==> src/rtl/ddk_trace_pkg.sv <==
`default_nettype none
// ddk_trace_pkg : shared sync marker, serialiser states and byte-count helper for the bus tracer (rev 1.0)
package ddk_trace_pkg;

  localparam logic [3:0] TRACE_SYNC = 4'hA;

  typedef enum logic [2:0] {
    IDLE = 3'd0,
    LOAD = 3'd1,
    HDR  = 3'd2,
    ADR  = 3'd3,
    DAT  = 3'd4
  } trace_state_e;

  function automatic int bytes_for(input int width);
    return (width + 7) / 8;
  endfunction

endpackage
`default_nettype wire

==> src/rtl/trace_fifo.sv <==
`default_nettype none
// trace_fifo : single-clock FIFO with registered read data and count-derived full/empty (rev 1.0)
module trace_fifo
  import ddk_trace_pkg::*;
#(
  parameter int WIDTH = 8,
  parameter int DEPTH = 16
) (
  input  logic                     clk_i,
  input  logic                     rst_i,
  input  logic                     push_i,
  input  logic                     pop_i,
  input  logic [WIDTH-1:0]         wr_data_i,
  output logic [WIDTH-1:0]         rd_data_o,
  output logic                     empty_o,
  output logic                     full_o,
  output logic [$clog2(DEPTH):0]   level_o
);

  localparam int PTR_W = $clog2(DEPTH);

  logic [WIDTH-1:0] mem_q [DEPTH];
  logic [PTR_W-1:0] wr_ptr_q, wr_ptr_d;
  logic [PTR_W-1:0] rd_ptr_q, rd_ptr_d;
  logic [PTR_W:0]   count_q, count_d;
  logic [WIDTH-1:0] rd_data_q, rd_data_d;
  logic             do_push, do_pop;

  assign empty_o   = (count_q == '0);
  assign full_o    = (count_q == (PTR_W+1)'(DEPTH));
  assign do_push   = push_i && !full_o;
  assign do_pop    = pop_i && !empty_o;
  assign rd_data_o = rd_data_q;
  assign level_o   = count_q;

  always_comb begin
    wr_ptr_d  = wr_ptr_q;
    rd_ptr_d  = rd_ptr_q;
    count_d   = count_q;
    rd_data_d = rd_data_q;
    if (do_push) wr_ptr_d = wr_ptr_q + 1'b1;
    if (do_pop) begin
      rd_ptr_d  = rd_ptr_q + 1'b1;
      rd_data_d = mem_q[rd_ptr_q];
    end
    case ({do_push, do_pop})
      2'b10:   count_d = count_q + 1'b1;
      2'b01:   count_d = count_q - 1'b1;
      default: count_d = count_q;
    endcase
  end

  // Storage needs no reset: the count alone decides which entries are valid.
  always_ff @(posedge clk_i) begin
    if (do_push) mem_q[wr_ptr_q] <= wr_data_i;
  end

  always_ff @(posedge clk_i or posedge rst_i) begin
    if (rst_i) begin
      wr_ptr_q  <= '0;
      rd_ptr_q  <= '0;
      count_q   <= '0;
      rd_data_q <= '0;
    end else begin
      wr_ptr_q  <= wr_ptr_d;
      rd_ptr_q  <= rd_ptr_d;
      count_q   <= count_d;
      rd_data_q <= rd_data_d;
    end
  end

endmodule
`default_nettype wire

==> src/rtl/bus_trace_tx.sv <==
`default_nettype none
// bus_trace_tx : snoops bus transactions into a FIFO and serialises framed records to a UART byte port (rev 1.0)
module bus_trace_tx
  import ddk_trace_pkg::*;
#(
  parameter int ADR_W          = 8,
  parameter int DAT_W          = 8,
  parameter int DEPTH          = 16,
  parameter int CAPTURE_WRITES = 0
) (
  input  logic                   clk_i,
  input  logic                   rst_i,
  input  logic                   clr_i,
  input  logic                   cap_valid_i,
  input  logic                   cap_we_i,
  input  logic                   cap_ack_i,
  input  logic [ADR_W-1:0]       cap_adr_i,
  input  logic [DAT_W-1:0]       cap_dat_i,
  output logic [7:0]             tx_data_o,
  output logic                   tx_en_o,
  input  logic                   tx_rdy_i,
  output logic [$clog2(DEPTH):0] fifo_level_o,
  output logic                   overflow_o,
  output logic [7:0]             drop_cnt_o
);

  localparam int AB    = bytes_for(ADR_W);
  localparam int DB    = bytes_for(DAT_W);
  localparam int ENT_W = 3 + ADR_W + DAT_W;
  localparam int IDX_W = 3;

  trace_state_e     state_q, state_d;
  logic [IDX_W-1:0] idx_q, idx_d;
  logic [7:0]       tx_data_q, tx_data_d;
  logic             tx_en_q, tx_en_d;
  logic             pend_loss_q, pend_loss_d;
  logic             overflow_q, overflow_d;
  logic [7:0]       drop_cnt_q, drop_cnt_d;
  logic             rec_we_q, rec_we_d, rec_ack_q, rec_ack_d, rec_lost_q, rec_lost_d;
  logic [ADR_W-1:0] rec_adr_q, rec_adr_d;
  logic [DAT_W-1:0] rec_dat_q, rec_dat_d;

  logic             cap_accept, fifo_push, fifo_drop, fifo_pop;
  logic             fifo_full, fifo_empty, send_ok;
  logic [ENT_W-1:0] fifo_wr, fifo_rd;
  logic [AB*8-1:0]  adr_ext;
  logic [DB*8-1:0]  dat_ext;
  logic [7:0]       adr_byte, dat_byte;

  assign cap_accept = cap_valid_i && (!cap_we_i || (CAPTURE_WRITES != 0));
  assign fifo_push  = cap_accept && !fifo_full;
  assign fifo_drop  = cap_accept && fifo_full;
  assign fifo_wr    = {cap_we_i, cap_ack_i, pend_loss_q, cap_adr_i, cap_dat_i};
  assign send_ok    = tx_rdy_i && !tx_en_q;

  trace_fifo #(
    .WIDTH (ENT_W),
    .DEPTH (DEPTH)
  ) u_fifo (
    .clk_i     (clk_i),
    .rst_i     (rst_i),
    .push_i    (fifo_push),
    .pop_i     (fifo_pop),
    .wr_data_i (fifo_wr),
    .rd_data_o (fifo_rd),
    .empty_o   (fifo_empty),
    .full_o    (fifo_full),
    .level_o   (fifo_level_o)
  );

  always_comb begin
    adr_ext              = '0;
    adr_ext[ADR_W-1:0]   = rec_adr_q;
    dat_ext              = '0;
    dat_ext[DAT_W-1:0]   = rec_dat_q;
    adr_byte             = 8'(adr_ext >> {idx_q, 3'b000});
    dat_byte             = 8'(dat_ext >> {idx_q, 3'b000});
  end

  // Loss bookkeeping: a clear wins over a same-cycle drop but leaves the pending-loss flag alone.
  always_comb begin
    pend_loss_d = pend_loss_q;
    if (fifo_drop)      pend_loss_d = 1'b1;
    else if (fifo_push) pend_loss_d = 1'b0;
    overflow_d = overflow_q;
    drop_cnt_d = drop_cnt_q;
    if (clr_i) begin
      overflow_d = 1'b0;
      drop_cnt_d = '0;
    end else if (fifo_drop) begin
      overflow_d = 1'b1;
      if (drop_cnt_q != 8'hFF) drop_cnt_d = drop_cnt_q + 1'b1;
    end
  end

  always_comb begin
    state_d    = state_q;
    idx_d      = idx_q;
    tx_data_d  = tx_data_q;
    tx_en_d    = 1'b0;
    fifo_pop   = 1'b0;
    rec_we_d   = rec_we_q;
    rec_ack_d  = rec_ack_q;
    rec_lost_d = rec_lost_q;
    rec_adr_d  = rec_adr_q;
    rec_dat_d  = rec_dat_q;
    case (state_q)
      IDLE: if (tx_rdy_i && !fifo_empty) begin
        fifo_pop = 1'b1;
        state_d  = LOAD;
      end
      LOAD: if (tx_rdy_i) begin
        rec_we_d   = fifo_rd[ENT_W-1];
        rec_ack_d  = fifo_rd[ENT_W-2];
        rec_lost_d = fifo_rd[ENT_W-3];
        rec_adr_d  = fifo_rd[DAT_W +: ADR_W];
        rec_dat_d  = fifo_rd[DAT_W-1:0];
        state_d    = HDR;
      end
      HDR: if (send_ok) begin
        tx_data_d = {TRACE_SYNC, rec_we_q, rec_ack_q, rec_lost_q, 1'b0};
        tx_en_d   = 1'b1;
        idx_d     = IDX_W'(AB - 1);
        state_d   = ADR;
      end
      ADR: if (send_ok) begin
        tx_data_d = adr_byte;
        tx_en_d   = 1'b1;
        if (idx_q == '0) begin
          idx_d   = IDX_W'(DB - 1);
          state_d = DAT;
        end else begin
          idx_d = idx_q - 1'b1;
        end
      end
      DAT: if (send_ok) begin
        tx_data_d = dat_byte;
        tx_en_d   = 1'b1;
        if (idx_q == '0) state_d = IDLE;
        else             idx_d   = idx_q - 1'b1;
      end
      default: state_d = IDLE;
    endcase
  end

  always_ff @(posedge clk_i or posedge rst_i) begin
    if (rst_i) begin
      state_q     <= IDLE;
      idx_q       <= '0;
      tx_data_q   <= '0;
      tx_en_q     <= 1'b0;
      pend_loss_q <= 1'b0;
      overflow_q  <= 1'b0;
      drop_cnt_q  <= '0;
      rec_we_q    <= 1'b0;
      rec_ack_q   <= 1'b0;
      rec_lost_q  <= 1'b0;
      rec_adr_q   <= '0;
      rec_dat_q   <= '0;
    end else begin
      state_q     <= state_d;
      idx_q       <= idx_d;
      tx_data_q   <= tx_data_d;
      tx_en_q     <= tx_en_d;
      pend_loss_q <= pend_loss_d;
      overflow_q  <= overflow_d;
      drop_cnt_q  <= drop_cnt_d;
      rec_we_q    <= rec_we_d;
      rec_ack_q   <= rec_ack_d;
      rec_lost_q  <= rec_lost_d;
      rec_adr_q   <= rec_adr_d;
      rec_dat_q   <= rec_dat_d;
    end
  end

  assign tx_data_o  = tx_data_q;
  assign tx_en_o    = tx_en_q;
  assign overflow_o = overflow_q;
  assign drop_cnt_o = drop_cnt_q;

endmodule
`default_nettype wire

==> config.mk <==
export PLATFORM = ihp-sg13g2
export DESIGN_NAME = bus_trace_tx
export DESIGN_NICKNAME = d
export VERILOG_FILES = /design/src/rtl/ddk_trace_pkg.sv /design/src/rtl/trace_fifo.sv /design/src/rtl/bus_trace_tx.sv
export SDC_FILE = /design/constraint.sdc
export NUM_CORES = 1
export LEC_CHECK = 0
export BUFFER_PORTS_ARGS = -buffer_cell sg13g2_buf_2
export CORE_MARGIN = 20
export CORE_UTILIZATION = 40
export DETAILED_ROUTE_END_ITERATION = 7
export HOLD_SLACK_MARGIN = 0.03
export PLACE_DENSITY = 0.65
export SYNTH_ARGS = -nofsm -noshare
export SYNTH_HDL_FRONTEND = slang
export SYNTH_SLANG_ARGS = --single-unit
==> constraint.sdc <==
create_clock -name clk_i -period 2 [get_ports clk_i]
set_input_delay 0.2 -clock clk_i [delete_from_list [all_inputs] [get_ports clk_i]]
set_output_delay 0.2 -clock clk_i [all_outputs]
set_load 0.05 [all_outputs]
# After elaboration in Yosys (flattened, before gate mapping)
# Memory sizes are Yosys's and may differ from the RTL's. A register that Yosys moved wholly into a read port is not among the register bits.
# Cells that the tools add are included.
# op_classes
addsub	6
n_eq_ne	16
shift	2
muxes	32
reduce_logical	25
# ops
cell	n
$mux W8	6
$mux W3	12
$pmux W8 S3	1
$ne A2 B2 Y1 const B	8
$shr A8 B6 Y8	2
$pmux W3 S5	1
$mux W1	10
$pmux W5 S2	1
$pmux W3 S3	1
$add A4 B1 Y4 const B	2
$add A8 B1 Y8 const B	1
$ne A8 B8 Y1 const B	1
$reduce_bool A2 Y1	4
$logic_and A1 B1 Y1	7
$reduce_and A7 Y1	1
$eq A3 B2 Y1 const B	2
$logic_not A3 Y1	2
$add A5 B1 Y5 const B	1
$eq A5 B5 Y1 const B	1
$logic_not A5 Y1	1
$reduce_and A5 Y1	1
$sub A5 B1 Y5 const B	1
$logic_not A1 Y1	4
$reduce_and A2 Y1	2
other kinds (8)	8
# word_totals
regBits	57
ramBits	304
input_bits	23
out_inout_bits	23
word_cells	97
mem_count	1
# memory_table
memory	words	word_bits	rd	rd_clocked_by_memory_dff	write_ports	line	text
u_fifo.mem_q	16	19	1	1	1	trace_fifo.sv:22	logic [WIDTH-1:0] mem_q [DEPTH];

# Depth between registers and ports, before layout
# Gate-level depths: netlist of run 1.
# logic_depth
depth_word	8
mapped_depth	9
mapped_depth_nobuf	5

# By module
# Synthesis of run 1 repeated with hierarchy kept, for this count alone.
# hier_totals
cells_unflattened	1152
hier_area_um2	32053.0
# by_module_without_submodules
module	n_inst	cells_each	area_per_inst_um2	seq_area_each_um2
trace_fifo	1	968	28429.8	16460.2
bus_trace_tx	1	184	3623.2	2155.5

# Least setup slack after synthesis of run 1
# OpenSTA, ideal clock, no wires.
# synth_path
path_kind	reg2reg
from	register u_fifo.count_q[0] (netlist: u_fifo.level_o[0])
to	memory u_fifo.mem_q[12][15] (netlist bit)
setup_time_ns	0.122
t_arrival_ns	1.327
required_time_ns	1.878
setup_slack_ns	0.551
stages_incl_launch_ff	10
n_path_buf	4
synth_period_minus_slack_ns	1.449
path_cell_list	dfrbpq_1 > buf_16 > nor4_2 > a21oi_2 > and2_1 > buf_4 > nand2_2 > buf_8 > buf_16 > mux2_1
# synth_via
elab_chain_len	6
# synth_lines
item	line	text
start: declaration	trace_fifo.sv:25	logic [PTR_W:0] count_q, count_d;
start signal: assignment	trace_fifo.sv:67	count_q <= count_d;
$eq A5 B5 Y1 *	trace_fifo.sv:30	assign full_o = (count_q == (PTR_W+1)'(DEPTH));
$logic_not A1 Y1 *	trace_fifo.sv:31, bus_trace_tx.sv:51	
$logic_and A1 B1 Y1	bus_trace_tx.sv:51	assign fifo_push = cap_accept && !fifo_full;
$logic_and A1 B1 Y1 *	trace_fifo.sv:31	assign do_push = push_i && !full_o;
$mux W1 *	trace_fifo.sv:55	if (do_push) mem_q[wr_ptr_q] <= wr_data_i;
$mux W1 (implied by the code) *	trace_fifo.sv:55	
end: declaration	trace_fifo.sv:22	
# Mark *: on every way between the ends. The rest lies on a longest branch, timed or not.

# Final worst setup path of run 1
# layout_path
from	register u_fifo.count_q[0] (netlist: u_fifo.level_o[0])
to	memory u_fifo.mem_q[2][7] (netlist bit)
# The elaborated chain is that of the path after synthesis.

==> reports/qor.txt, run 1 <==
RUN STATUS
--------------------------------------------------------------------------------
Run status ........................................................ finished clean

YOSYS
--------------------------------------------------------------------------------
Most used flip-flop cell after synthesis .......................... sg13g2_dfrbpq_1
Synthesized area per cell .........................................    28.65 µm²
Top cell type's share of synthesized area .........................       58.17%
Most numerous cell in the Yosys netlist ........................... sg13g2_dfrbpq_1
Post-synthesis register bit count .................................          380
Cell taking the most area after synthesis ......................... sg13g2_dfrbpq_1
Post-synth cell types .............................................           36
Most instantiated cells after synthesis ........................... sg13g2_dfrbpq_1, sg13g2_mux2_1, sg13g2_mux4_1, sg13g2_buf_1, sg13g2_buf_8
Number of warnings reported in the yosys synthesis log ............            1
Synthesized area ..................................................  0.03200 mm²
Post-Synthesis Cells ..............................................         1117
Leading cell types by total area after synthesis .................. sg13g2_dfrbpq_1, sg13g2_mux2_1, sg13g2_mux4_1, sg13g2_buf_8, sg13g2_buf_16
Sequential cell area fraction in the yosys report .................       58.17%

CTS
--------------------------------------------------------------------------------
TritonCTS Buffers .................................................           57
Later-pin clock latency in the skew report ........................      0.28 ns
CTS clock-pin slew for the worst setup and hold paths .............      0.03 ns
Hold buffers post-CTS .............................................            0
Clock tree from TritonCTS .........................................        built
Postcts setup bufs ................................................            0
Buffer type at the clock tree root ................................ sg13g2_buf_16
Number of buffers on the longest clock path .......................            3
Resize count post-CTS .............................................            0
H-tree depth ......................................................            3
Clock sink total ..................................................          380

SETUP PATH
--------------------------------------------------------------------------------
Required time of the worst setup path .............................      2.15 ns
Setup crit start .................................................. u_fifo.level_o[0]
Reg-to-reg endpoint ............................................... u_fifo.mem_q[2][7]
Sum of buffers and inverters on the critical path .................            2
Stages on the worst setup path ....................................            7
CP Class ..........................................................      reg2reg
Cell at the slowest stage of the critical path .................... sg13g2_nor4_2
Kind of launch point of the worst setup path ......................    flip-flop
Top fanout value on the critical path .............................            8
Type of destination of the critical path ..........................    flip-flop
Worst r2r src ..................................................... u_fifo.level_o[0]
Worst-path cell chain ............................................. nor4_2 > a21oi_2 > nor2b_2 > nand3_1 > buf_2 > buf_1 > mux2_1
Worst path max stage delay ........................................      0.32 ns
Depth of the worst register-to-register path ......................            7
Capture point of the worst path ................................... u_fifo.mem_q[2][7]
Worst Path Arrival ................................................      1.86 ns
Top Family by Delay on Critical Path .............................. simple AND/OR/NAND/NOR gates
Setup slack on the worst flop-to-flop path ........................      0.29 ns

PWR
--------------------------------------------------------------------------------
Fraction of power consumed by the clock network ...................        22.1%
Static leakage ....................................................      2912 nW
Sw Share ..........................................................       20.18%
Largest vdd supply drop ...........................................    0.01140 V
Net Switching .....................................................     5.778 mW
Relative contribution of sequential cells to total power ..........        54.5%
Cell Pwr Density .................................................. 781.7 mW/mm²
Final Power .......................................................     28.63 mW
Combinational cell fraction of total power ........................        23.5%
Internal power component ..........................................     22.85 mW

ROUTING
--------------------------------------------------------------------------------
Post-route DRC violation count ....................................            0
Final routed wirelength across all metal layers ...................     51880 µm
Average vias per placed instance ..................................        6.097
Number of routed nets with antenna violations .....................            0
Iter 0 DRT Violations .............................................          417
Wire per inst .....................................................     33.64 µm
Total number of vias ..............................................         9401
First-pass iteration count of the detailed router .................            6

STA
--------------------------------------------------------------------------------
Worst Tran Pin Value ..............................................    0.5110 ns
Number of setup violations in the final report ....................            0
Unrepaired setup endpoints after global routing ...................        false
Number of max-fanout violations in the final report ...............            0
Period utilization ................................................       85.49%
Setup clock skew after layout .....................................  0.007286 ns
Final min period ..................................................     1.710 ns
Number of pins exceeding their max-slew limit in the final report .            0
Count of endpoints failing hold in the final timing report ........            0
Setup TNS .........................................................         0 ns
Maximum achievable frequency ......................................    584.9 MHz
Tightest slew margin relative to the limit ........................       79.62%

GLOBAL ROUTING
--------------------------------------------------------------------------------
Total routing usage reported by global routing ....................       6.604%
Number of global-route vias before repair .........................        10580
Global route overflow .............................................            0
Wire length of the first global-routing pass ......................     79240 µm
Largest net degree at the start of global routing .................            9
Number of antenna violations at the first check in global routing .            0

FLOORPLAN
--------------------------------------------------------------------------------
Count of boundary I/O pins ........................................           46
Chip width ........................................................     322.8 µm
TAP cells .........................................................            0
Floorplan row count ...............................................           74
Starting utilization of the core area .............................       40.53%
DIE HEIGHT ........................................................     322.8 µm
Core Box Area .....................................................  0.07895 mm²
Floorplan die area ................................................   0.1042 mm²

PLACED DESIGN
--------------------------------------------------------------------------------
Number of buffers added on ports ..................................           45
Total placed cells including tap cells ............................         1484
Global placer's final weighted congestion .........................       0.4605
Detailed Place HPWL ...............................................     37910 µm

LAYOUT
--------------------------------------------------------------------------------
Share of post-route cells with drive strength above 1 .............       11.09%
Fill cells ........................................................         4274
Footprint of the flip-flops and latches ...........................  0.01862 mm²
Layout area overhead ..............................................       14.44%
Final Non-Filler Cells ............................................         1542
Count of inserted antenna diode cells .............................            0
Nets ..............................................................         1566
Footprint of the multi-input gates ................................  0.01153 mm²

MIN PATH
--------------------------------------------------------------------------------
Worst Hold Class ..................................................       in2reg

FLOW RUN
--------------------------------------------------------------------------------
Number of max-capacitance violations reported .....................            0

## worst min path at each step
stage                    startpoint                    to  slack (ns)  cells after the start
6_report                      clr_i         drop_cnt_o[1]        0.09                      2
3_5_place_dp    u_fifo.mem_q[1][18]   u_fifo.mem_q[1][18]        0.27                      1
3_3_place_gp   u_fifo.mem_q[12][18]  u_fifo.mem_q[12][18]        0.26                      1
2_1_floorplan  u_fifo.mem_q[10][18]  u_fifo.mem_q[10][18]        0.25                      1
5_1_grt                       clr_i         drop_cnt_o[1]        0.05                      2
4_1_cts                       clr_i         drop_cnt_o[1]        0.04                      2
## stage by stage
step	worst slack, ns	cell area [µm²]	utilization, %	hold slack (ns)
after floorplan	0.2710	34200	-	0.2541
after global placement	0.2591	34030	43.10	0.2631
after detailed placement	0.2274	34030	43.10	0.2665
after CTS	0.2842	36620	46.39	0.04150
after global routing	0.1905	36620	46.39	0.05422
final	0.2902	36620	46.39	0.08940
## cell type report
type	instances	share of cell area, %
sequential	380	50.83
tie	304	6.025
timing repair buffer	180	4.380
clock buffer	57	7.060
clock inverter	1	0.02973
inverter	12	0.1784
multi-input combinational	608	31.50
## registers in the layout, summed over array words and instances, names as in the netlist, 3 cells and up
register / cells
tx_data_o: 8
u_fifo.rd_data_o: 19
u_fifo.wr_ptr_q: 4
u_fifo.rd_ptr_q: 4
dat_ext: 8
adr_ext: 8
u_fifo.mem_q: 304
idx_q: 3
drop_cnt_o: 8
state_q: 3
u_fifo.level_o: 5
## kinds of logic after synthesis
| logic type | count (synthesis) | synth area share (%) |
|---|---|---|
| other | 1 | 0.02268 |
| and+or+nand+nor | 121 | 3.498 |
| xor gates and xnor gates | 14 | 0.6350 |
| muxes | 434 | 30.58 |
| AOI/OAI and AO/OA | 39 | 1.326 |
| DFF | 380 | 58.17 |
| buffers and inverters | 128 | 5.761 |
## worst register-to-register path, stage by stage (launching register included)
cell	delay, ns
sg13g2_dfrbpq_1	0.25
sg13g2_nor4_2	0.32
sg13g2_a21oi_2	0.18
sg13g2_nor2b_2	0.13
sg13g2_nand3_1	0.05
sg13g2_buf_2	0.17
sg13g2_buf_1	0.27
sg13g2_mux2_1	0.22
## power groups by stage
| stage | clock network [mW] | logic (mW) | registers (mW) |
|---|---|---|---|
| final | 6.32 | 6.72 | 15.6 |
| after global routing | 6.65 | 7.22 | 15.8 |
| after CTS | 6.39 | 6.82 | 15.6 |
| after detailed placement | 0 | 6.78 | 15.7 |
| after global placement | 0 | 6.73 | 15.7 |
| after floorplan | 0 | 5.65 | 15.3 |
## layer usage
| metal | wire length [µm] | global-route usage [%] | vias up |
|---|---|---|---|
| Metal1 | - | - | 5010 |
| Metal5 | 0 | 0 | - |
| Metal2 | 26700 | 15.44 | 4303 |
| Metal3 | 24600 | 11.29 | 88 |
| Metal4 | 574 | 0.07398 | 0 |
## placed cells by master, fill, tap and decap left out, types with 12 or more instances in the layout
cell	netlist	final
sg13g2_dfrbpq_1	380	380
sg13g2_mux2_1	330	330
sg13g2_tiehi	1	304
sg13g2_mux4_1	95	95
sg13g2_buf_1	41	93
sg13g2_buf_2	19	73
sg13g2_buf_16	9	57
sg13g2_and2_1	22	22
sg13g2_nor2_1	18	18
sg13g2_nor3_1	16	16
sg13g2_xnor2_1	14	14
sg13g2_inv_1	12	12
sg13g2_nand2_1	12	12
sg13g2_a21oi_1	12	12
sg13g2_a21o_1	12	12
No activity file was read; power rests on OpenSTA's default activity.
==> run 2: changes to the inputs <==
CORE_MARGIN = 22   (was 20)
==> reports/qor.txt, run 2 (synthesis gave the netlist of run 1 again) <==
PWR
--------------------------------------------------------------------------------
Largest vdd supply drop ...........................................   0.007810 V
Static leakage ....................................................      2904 nW
Cell Pwr Density .................................................. 782.4 mW/mm²

LAYOUT
--------------------------------------------------------------------------------
Share of post-route cells with drive strength above 1 .............       11.06%
Most common cell after layout, fill and taps aside ................ sg13g2_dfrbpq_1
Count of inserted antenna diode cells .............................            0
Nets ..............................................................         1579
Flip-flop count of the largest register after layout ..............          304
Commonest non-fill, non-tap cells in the layout ................... sg13g2_dfrbpq_1, sg13g2_mux2_1, sg13g2_tiehi, sg13g2_buf_1, sg13g2_mux4_1
Register bank with the most flops ................................. u_fifo.mem_q
Layout area overhead ..............................................       14.83%
Final Cell Area ...................................................  0.03675 mm²
Final Non-Filler Cells ............................................         1555

PLACED DESIGN
--------------------------------------------------------------------------------
Global placer's final weighted congestion .........................       0.4901
Total placed cells including tap cells ............................         1497
Number of buffers added on ports ..................................           45
DP Worst Slack ....................................................   0.09325 ns
Standard cell area after detailed placement .......................  0.03415 mm²
Detailed Place HPWL ...............................................     38570 µm

STA
--------------------------------------------------------------------------------
Number of pins exceeding their max-slew limit in the final report .            0
Period utilization ................................................       91.59%
Worst Tran Pin Value ..............................................    0.4010 ns
Number of setup violations in the final report ....................            0
Count of endpoints failing hold in the final timing report ........            0
Maximum achievable frequency ......................................    545.9 MHz
Final min period ..................................................     1.832 ns
Unrepaired setup endpoints after global routing ...................        false
Number of max-fanout violations in the final report ...............            0
Setup TNS .........................................................         0 ns
Final Worst Setup Slack ...........................................    0.1682 ns
Setup clock skew after layout .....................................  0.007243 ns
Tightest slew margin relative to the limit ........................       84.01%

FLOW RUN
--------------------------------------------------------------------------------
Number of max-capacitance violations reported .....................            0

GLOBAL ROUTING
--------------------------------------------------------------------------------
Number of antenna violations at the first check in global routing .            0
Number of global-route vias before repair .........................        10480
Largest net degree at the start of global routing .................            9
Global route overflow .............................................            0
Total routing usage reported by global routing ....................       6.376%
Wire length of the first global-routing pass ......................     78540 µm

CTS
--------------------------------------------------------------------------------
Postcts setup bufs ................................................            0
Resize count post-CTS .............................................            0
Clock tree from TritonCTS .........................................        built
Hold buffers post-CTS .............................................            0
CTS clock-pin slew for the worst setup and hold paths .............      0.02 ns
Later-pin clock latency in the skew report ........................      0.28 ns
H-tree depth ......................................................            3
Buffer type at the clock tree root ................................ sg13g2_buf_16
Number of buffers on the longest clock path .......................            3
Clock sink total ..................................................          380
TritonCTS Buffers .................................................           57

SETUP PATH
--------------------------------------------------------------------------------
Cell occurring most often along the worst timing path ............. sg13g2_buf_8
Cell at the slowest stage of the critical path .................... sg13g2_dfrbpq_1
Worst Path Arrival ................................................      1.99 ns
CP Class ..........................................................      reg2reg
Top fanout value on the critical path .............................            8
Sum of buffers and inverters on the critical path .................            5
Worst-path cell chain ............................................. buf_8 > buf_8 > buf_8 > buf_1 > buf_2 > mux4_1 > mux4_1 > mux2_1
Type of destination of the critical path ..........................    flip-flop
Required time of the worst setup path .............................      2.15 ns
Kind of launch point of the worst setup path ......................    flip-flop
Top Family by Delay on Critical Path .............................. buffers and inverters
Worst path max stage delay ........................................      0.35 ns

FLOORPLAN
--------------------------------------------------------------------------------
TAP cells .........................................................            0
Count of boundary I/O pins ........................................           46
DIE HEIGHT ........................................................     326.8 µm
Starting utilization of the core area .............................       40.46%
Floorplan row count ...............................................           74
Core Box Area .....................................................  0.07908 mm²
Floorplan die area ................................................   0.1068 mm²
Chip width ........................................................     326.8 µm

RUN STATUS
--------------------------------------------------------------------------------
Run status ........................................................ finished clean

ROUTING
--------------------------------------------------------------------------------
First-pass iteration count of the detailed router .................            4
Iter 0 DRT Violations .............................................          352
Post-route DRC violation count ....................................            0
Wire per inst .....................................................     33.44 µm
Number of routed nets with antenna violations .....................            0
Total number of vias ..............................................         9318
Average vias per placed instance ..................................        5.992
Final routed wirelength across all metal layers ...................     52000 µm

MIN PATH
--------------------------------------------------------------------------------
Worst Hold Class ..................................................       in2reg

run 2: cell count changes in the layout (fill, tap and decap cells not counted):
| cell | delta |
|---|---|
| sg13g2_buf_2 | +1 |
| sg13g2_buf_1 | +12 |
| sg13g2_buf_4 | -3 |
| sg13g2_buf_8 | +3 |
run 2: path summary, 6_finish.rpt:
path | start | endpoint | slack (ns) | depth (start not counted)
setup / recovery | u_fifo.rd_ptr_q[1] | u_fifo.rd_data_o[16] | 0.17 | 8
hold / removal | clr_i | drop_cnt_o[4] | 0.08 | 2
setup reg to reg | u_fifo.rd_ptr_q[1] | u_fifo.rd_data_o[16] | 0.17 | 8
hold reg to reg | u_fifo.mem_q[1][18] | u_fifo.mem_q[1][18] | 0.27 | 1
max in group asynchronous | rst_i | u_fifo.rd_data_o[14] | 1.18 | 5
min in group asynchronous | rst_i | u_fifo.level_o[3] | 0.29 | 2
run 2: final cells by class:
class | count | area (µm²)
Inverter | 12 | 65.32
Multi-Input combinational cell | 608 | 11530
Clock inverter | 1 | 10.89
Timing Repair Buffer | 193 | 1727
Tie cell | 304 | 2206
Fill cell | 4299 | 42340
Clock buffer | 57 | 2586
Sequential cell | 380 | 18620
run 2: stage by stage:
step | utilization (%) | hold WS [ns] | total power [mW]
floorplan | - | 0.2541 | 20.98
global placement | 43.17 | 0.2636 | 22.46
detailed placement | 43.18 | 0.2652 | 22.59
CTS | 46.46 | 0.03281 | 28.95
global route | 46.46 | 0.04639 | 29.85
finish | 46.46 | 0.08058 | 28.75
run 2: where the power goes:
group | internal [mW] | switching (mW)
Clock | 4.15 | 2.19
Combinational | 4.35 | 2.50
Sequential | 14.4 | 1.15
run 2: layer usage:
layer,part of all wire (%),vias to the layer above,GRT usage (%),routed length [µm]
Metal2,54,4247,15.50,28090
Metal4,0.73,0,0,380
Metal3,45,38,10.49,23530
Metal5,0,-,0,0
Metal1,-,5033,-,-
==> run 3: changes to the inputs <==
clock period = 2.15 ns   (was 2 ns; I/O delays follow)
==> reports/qor.txt, run 3 (synthesis gave the netlist of run 1 again) <==
STA
--------------------------------------------------------------------------------
Setup TNS .........................................................         0 ns
Final min period ..................................................     1.805 ns
Final Worst Setup Slack ...........................................    0.3446 ns
Maximum achievable frequency ......................................    553.9 MHz
Setup clock skew after layout .....................................  0.006439 ns
Worst Tran Pin Value ..............................................    0.5176 ns
Number of pins exceeding their max-slew limit in the final report .            0
Count of endpoints failing hold in the final timing report ........            0
Number of max-fanout violations in the final report ...............            0
Number of setup violations in the final report ....................            0
Tightest slew margin relative to the limit ........................       79.36%
Period utilization ................................................       83.97%
Unrepaired setup endpoints after global routing ...................        false

PWR
--------------------------------------------------------------------------------
Static leakage ....................................................      2921 nW
Internal power component ..........................................     21.21 mW
Cell Pwr Density .................................................. 728.3 mW/mm²
Net Switching .....................................................     5.419 mW
Combinational cell fraction of total power ........................        23.5%
Final Power .......................................................     26.63 mW
Fraction of power consumed by the clock network ...................        22.2%
Largest vdd supply drop ...........................................    0.01373 V
Relative contribution of sequential cells to total power ..........        54.4%
Sw Share ..........................................................       20.35%

LAYOUT
--------------------------------------------------------------------------------
Share of post-route cells with drive strength above 1 .............       10.53%
Count of inserted antenna diode cells .............................            0
Fill cells ........................................................         4288
Nets ..............................................................         1572
Flip-flop count of the largest register after layout ..............          304
Layout area overhead ..............................................       14.27%
Commonest non-fill, non-tap cells in the layout ................... sg13g2_dfrbpq_1, sg13g2_mux2_1, sg13g2_tiehi, sg13g2_buf_1, sg13g2_mux4_1
Register bank with the most flops ................................. u_fifo.mem_q
Most common cell after layout, fill and taps aside ................ sg13g2_dfrbpq_1
Final Non-Filler Cells ............................................         1548

FLOORPLAN
--------------------------------------------------------------------------------
Core Box Area .....................................................  0.07908 mm²
Floorplan die area ................................................   0.1068 mm²
DIE HEIGHT ........................................................     326.8 µm
Count of boundary I/O pins ........................................           46
Floorplan row count ...............................................           74
Starting utilization of the core area .............................       40.46%
Chip width ........................................................     326.8 µm
TAP cells .........................................................            0

CTS
--------------------------------------------------------------------------------
Resize count post-CTS .............................................            0
TritonCTS Buffers .................................................           57
Later-pin clock latency in the skew report ........................      0.27 ns
Clock sink total ..................................................          380
CTS clock-pin slew for the worst setup and hold paths .............      0.02 ns
H-tree depth ......................................................            3
Postcts setup bufs ................................................            0
Hold buffers post-CTS .............................................            0
Buffer type at the clock tree root ................................ sg13g2_buf_16
Number of buffers on the longest clock path .......................            3
Clock tree from TritonCTS .........................................        built

GLOBAL ROUTING
--------------------------------------------------------------------------------
Total routing usage reported by global routing ....................       6.408%
Largest net degree at the start of global routing .................            9
Number of antenna violations at the first check in global routing .            0
Number of global-route vias before repair .........................        10510
Wire length of the first global-routing pass ......................     79350 µm
Global route overflow .............................................            0

ROUTING
--------------------------------------------------------------------------------
First-pass iteration count of the detailed router .................            4
Iter 0 DRT Violations .............................................          291
Post-route DRC violation count ....................................            0
Metal4 wirelength from detailed routing ...........................       265 µm
Number of routed nets with antenna violations .....................            0
Wire per inst .....................................................     33.71 µm
Total number of vias ..............................................         9359
Final routed wirelength across all metal layers ...................     52180 µm
WL Metal3 .........................................................     24070 µm
Average vias per placed instance ..................................        6.046
Metal2 Routed Length ..............................................     27850 µm

SETUP PATH
--------------------------------------------------------------------------------
Capture point of the worst path ................................... u_fifo.mem_q[2][14]
Depth of the worst register-to-register path ......................            6
Kind of launch point of the worst setup path ......................    flip-flop
Worst path max stage delay ........................................      0.45 ns
Setup slack on the worst flop-to-flop path ........................      0.34 ns
Cell at the slowest stage of the critical path .................... sg13g2_nand3_1
Top fanout value on the critical path .............................            8
Worst r2r src ..................................................... u_fifo.level_o[0]
Worst Path Arrival ................................................      1.96 ns
Setup crit start .................................................. u_fifo.level_o[0]
Worst-path cell chain ............................................. nor4_2 > a21oi_2 > nor2b_2 > nand3_1 > buf_1 > mux2_1
Type of destination of the critical path ..........................    flip-flop
Required time of the worst setup path .............................      2.30 ns
Reg-to-reg endpoint ............................................... u_fifo.mem_q[2][14]
CP Class ..........................................................      reg2reg

MIN PATH
--------------------------------------------------------------------------------
Hold path startpoint ..............................................        clr_i
Worst Hold Class ..................................................       in2reg

FLOW RUN
--------------------------------------------------------------------------------
Number of max-capacitance violations reported .....................            0

PLACED DESIGN
--------------------------------------------------------------------------------
DP Worst Slack ....................................................    0.2673 ns
Detailed Place HPWL ...............................................     38500 µm
Global placer's final weighted congestion .........................       0.4896
Total placed cells including tap cells ............................         1490
Number of buffers added on ports ..................................           45

RUN STATUS
--------------------------------------------------------------------------------
Run status ........................................................ finished clean

-- run 3: cell types whose count changed in the layout (fill, tap and decap cells not counted) --
cell          previous run  this run
sg13g2_buf_8            10         3
sg13g2_buf_1           105       107
sg13g2_buf_4             4         2
-- run 3: how the worst min path moves through the flow --
stage	endpoint	cells past startpoint
global route	drop_cnt_o[4]	2
finish	drop_cnt_o[4]	2
global placement	u_fifo.mem_q[9][18]	1
floorplan	u_fifo.mem_q[10][18]	1
detailed placement	u_fifo.mem_q[8][18]	1
CTS	drop_cnt_o[4]	2
-- run 3: through the flow --
step           cell area [µm²]  util, %  hold WS (ns)
2_1_floorplan            34200        -        0.2541
3_3_place_gp             33970    42.95        0.2643
3_5_place_dp             33970    42.95        0.2645
4_1_cts                  36570    46.24       0.03710
5_1_grt                  36570    46.24       0.03968
6_report                 36570    46.24       0.08639
-- run 3: final cells by class --
| type | count | area (µm²) | share of cell area (%) |
|---|---|---|---|
| Sequential cell | 380 | 18620 | 50.91 |
| Clock buffer | 57 | 2586 | 7.071 |
| Clock inverter | 1 | 10.89 | 0.02977 |
| Inverter | 12 | 65.32 | 0.1786 |
| Multi-Input combinational cell | 608 | 11530 | 31.54 |
| Tie cell | 304 | 2206 | 6.034 |
| Timing Repair Buffer | 186 | 1548 | 4.233 |
-- run 3: power by group through the flow --
| stage | Clock, mW | Sequential [mW] | Combinational, mW |
|---|---|---|---|
| floorplan | 0 | 14.3 | 5.26 |
| global placement | 0 | 14.5 | 6.24 |
| detailed placement | 0 | 14.6 | 6.30 |
| CTS | 5.95 | 14.5 | 6.33 |
| global route | 6.21 | 14.7 | 6.72 |
| finish | 5.91 | 14.5 | 6.25 |
-- run 3: critical path, delay by kind of cell (launching register included) --
family / cells / cell delay [ns]
AOI/OAI and AO/OA: 1 / 0.13
buffers and inverters: 1 / 0.33
DFF: 1 / 0.27
muxes: 1 / 0.19
and+or+nand+nor: 3 / 0.75
-- run 3: layer usage --
metal | share of wire (%) | track usage (%)
Metal3 | 46 | 10.69
Metal2 | 53 | 15.35
Metal5 | 0 | 0
Metal4 | 0.51 | 0.02799
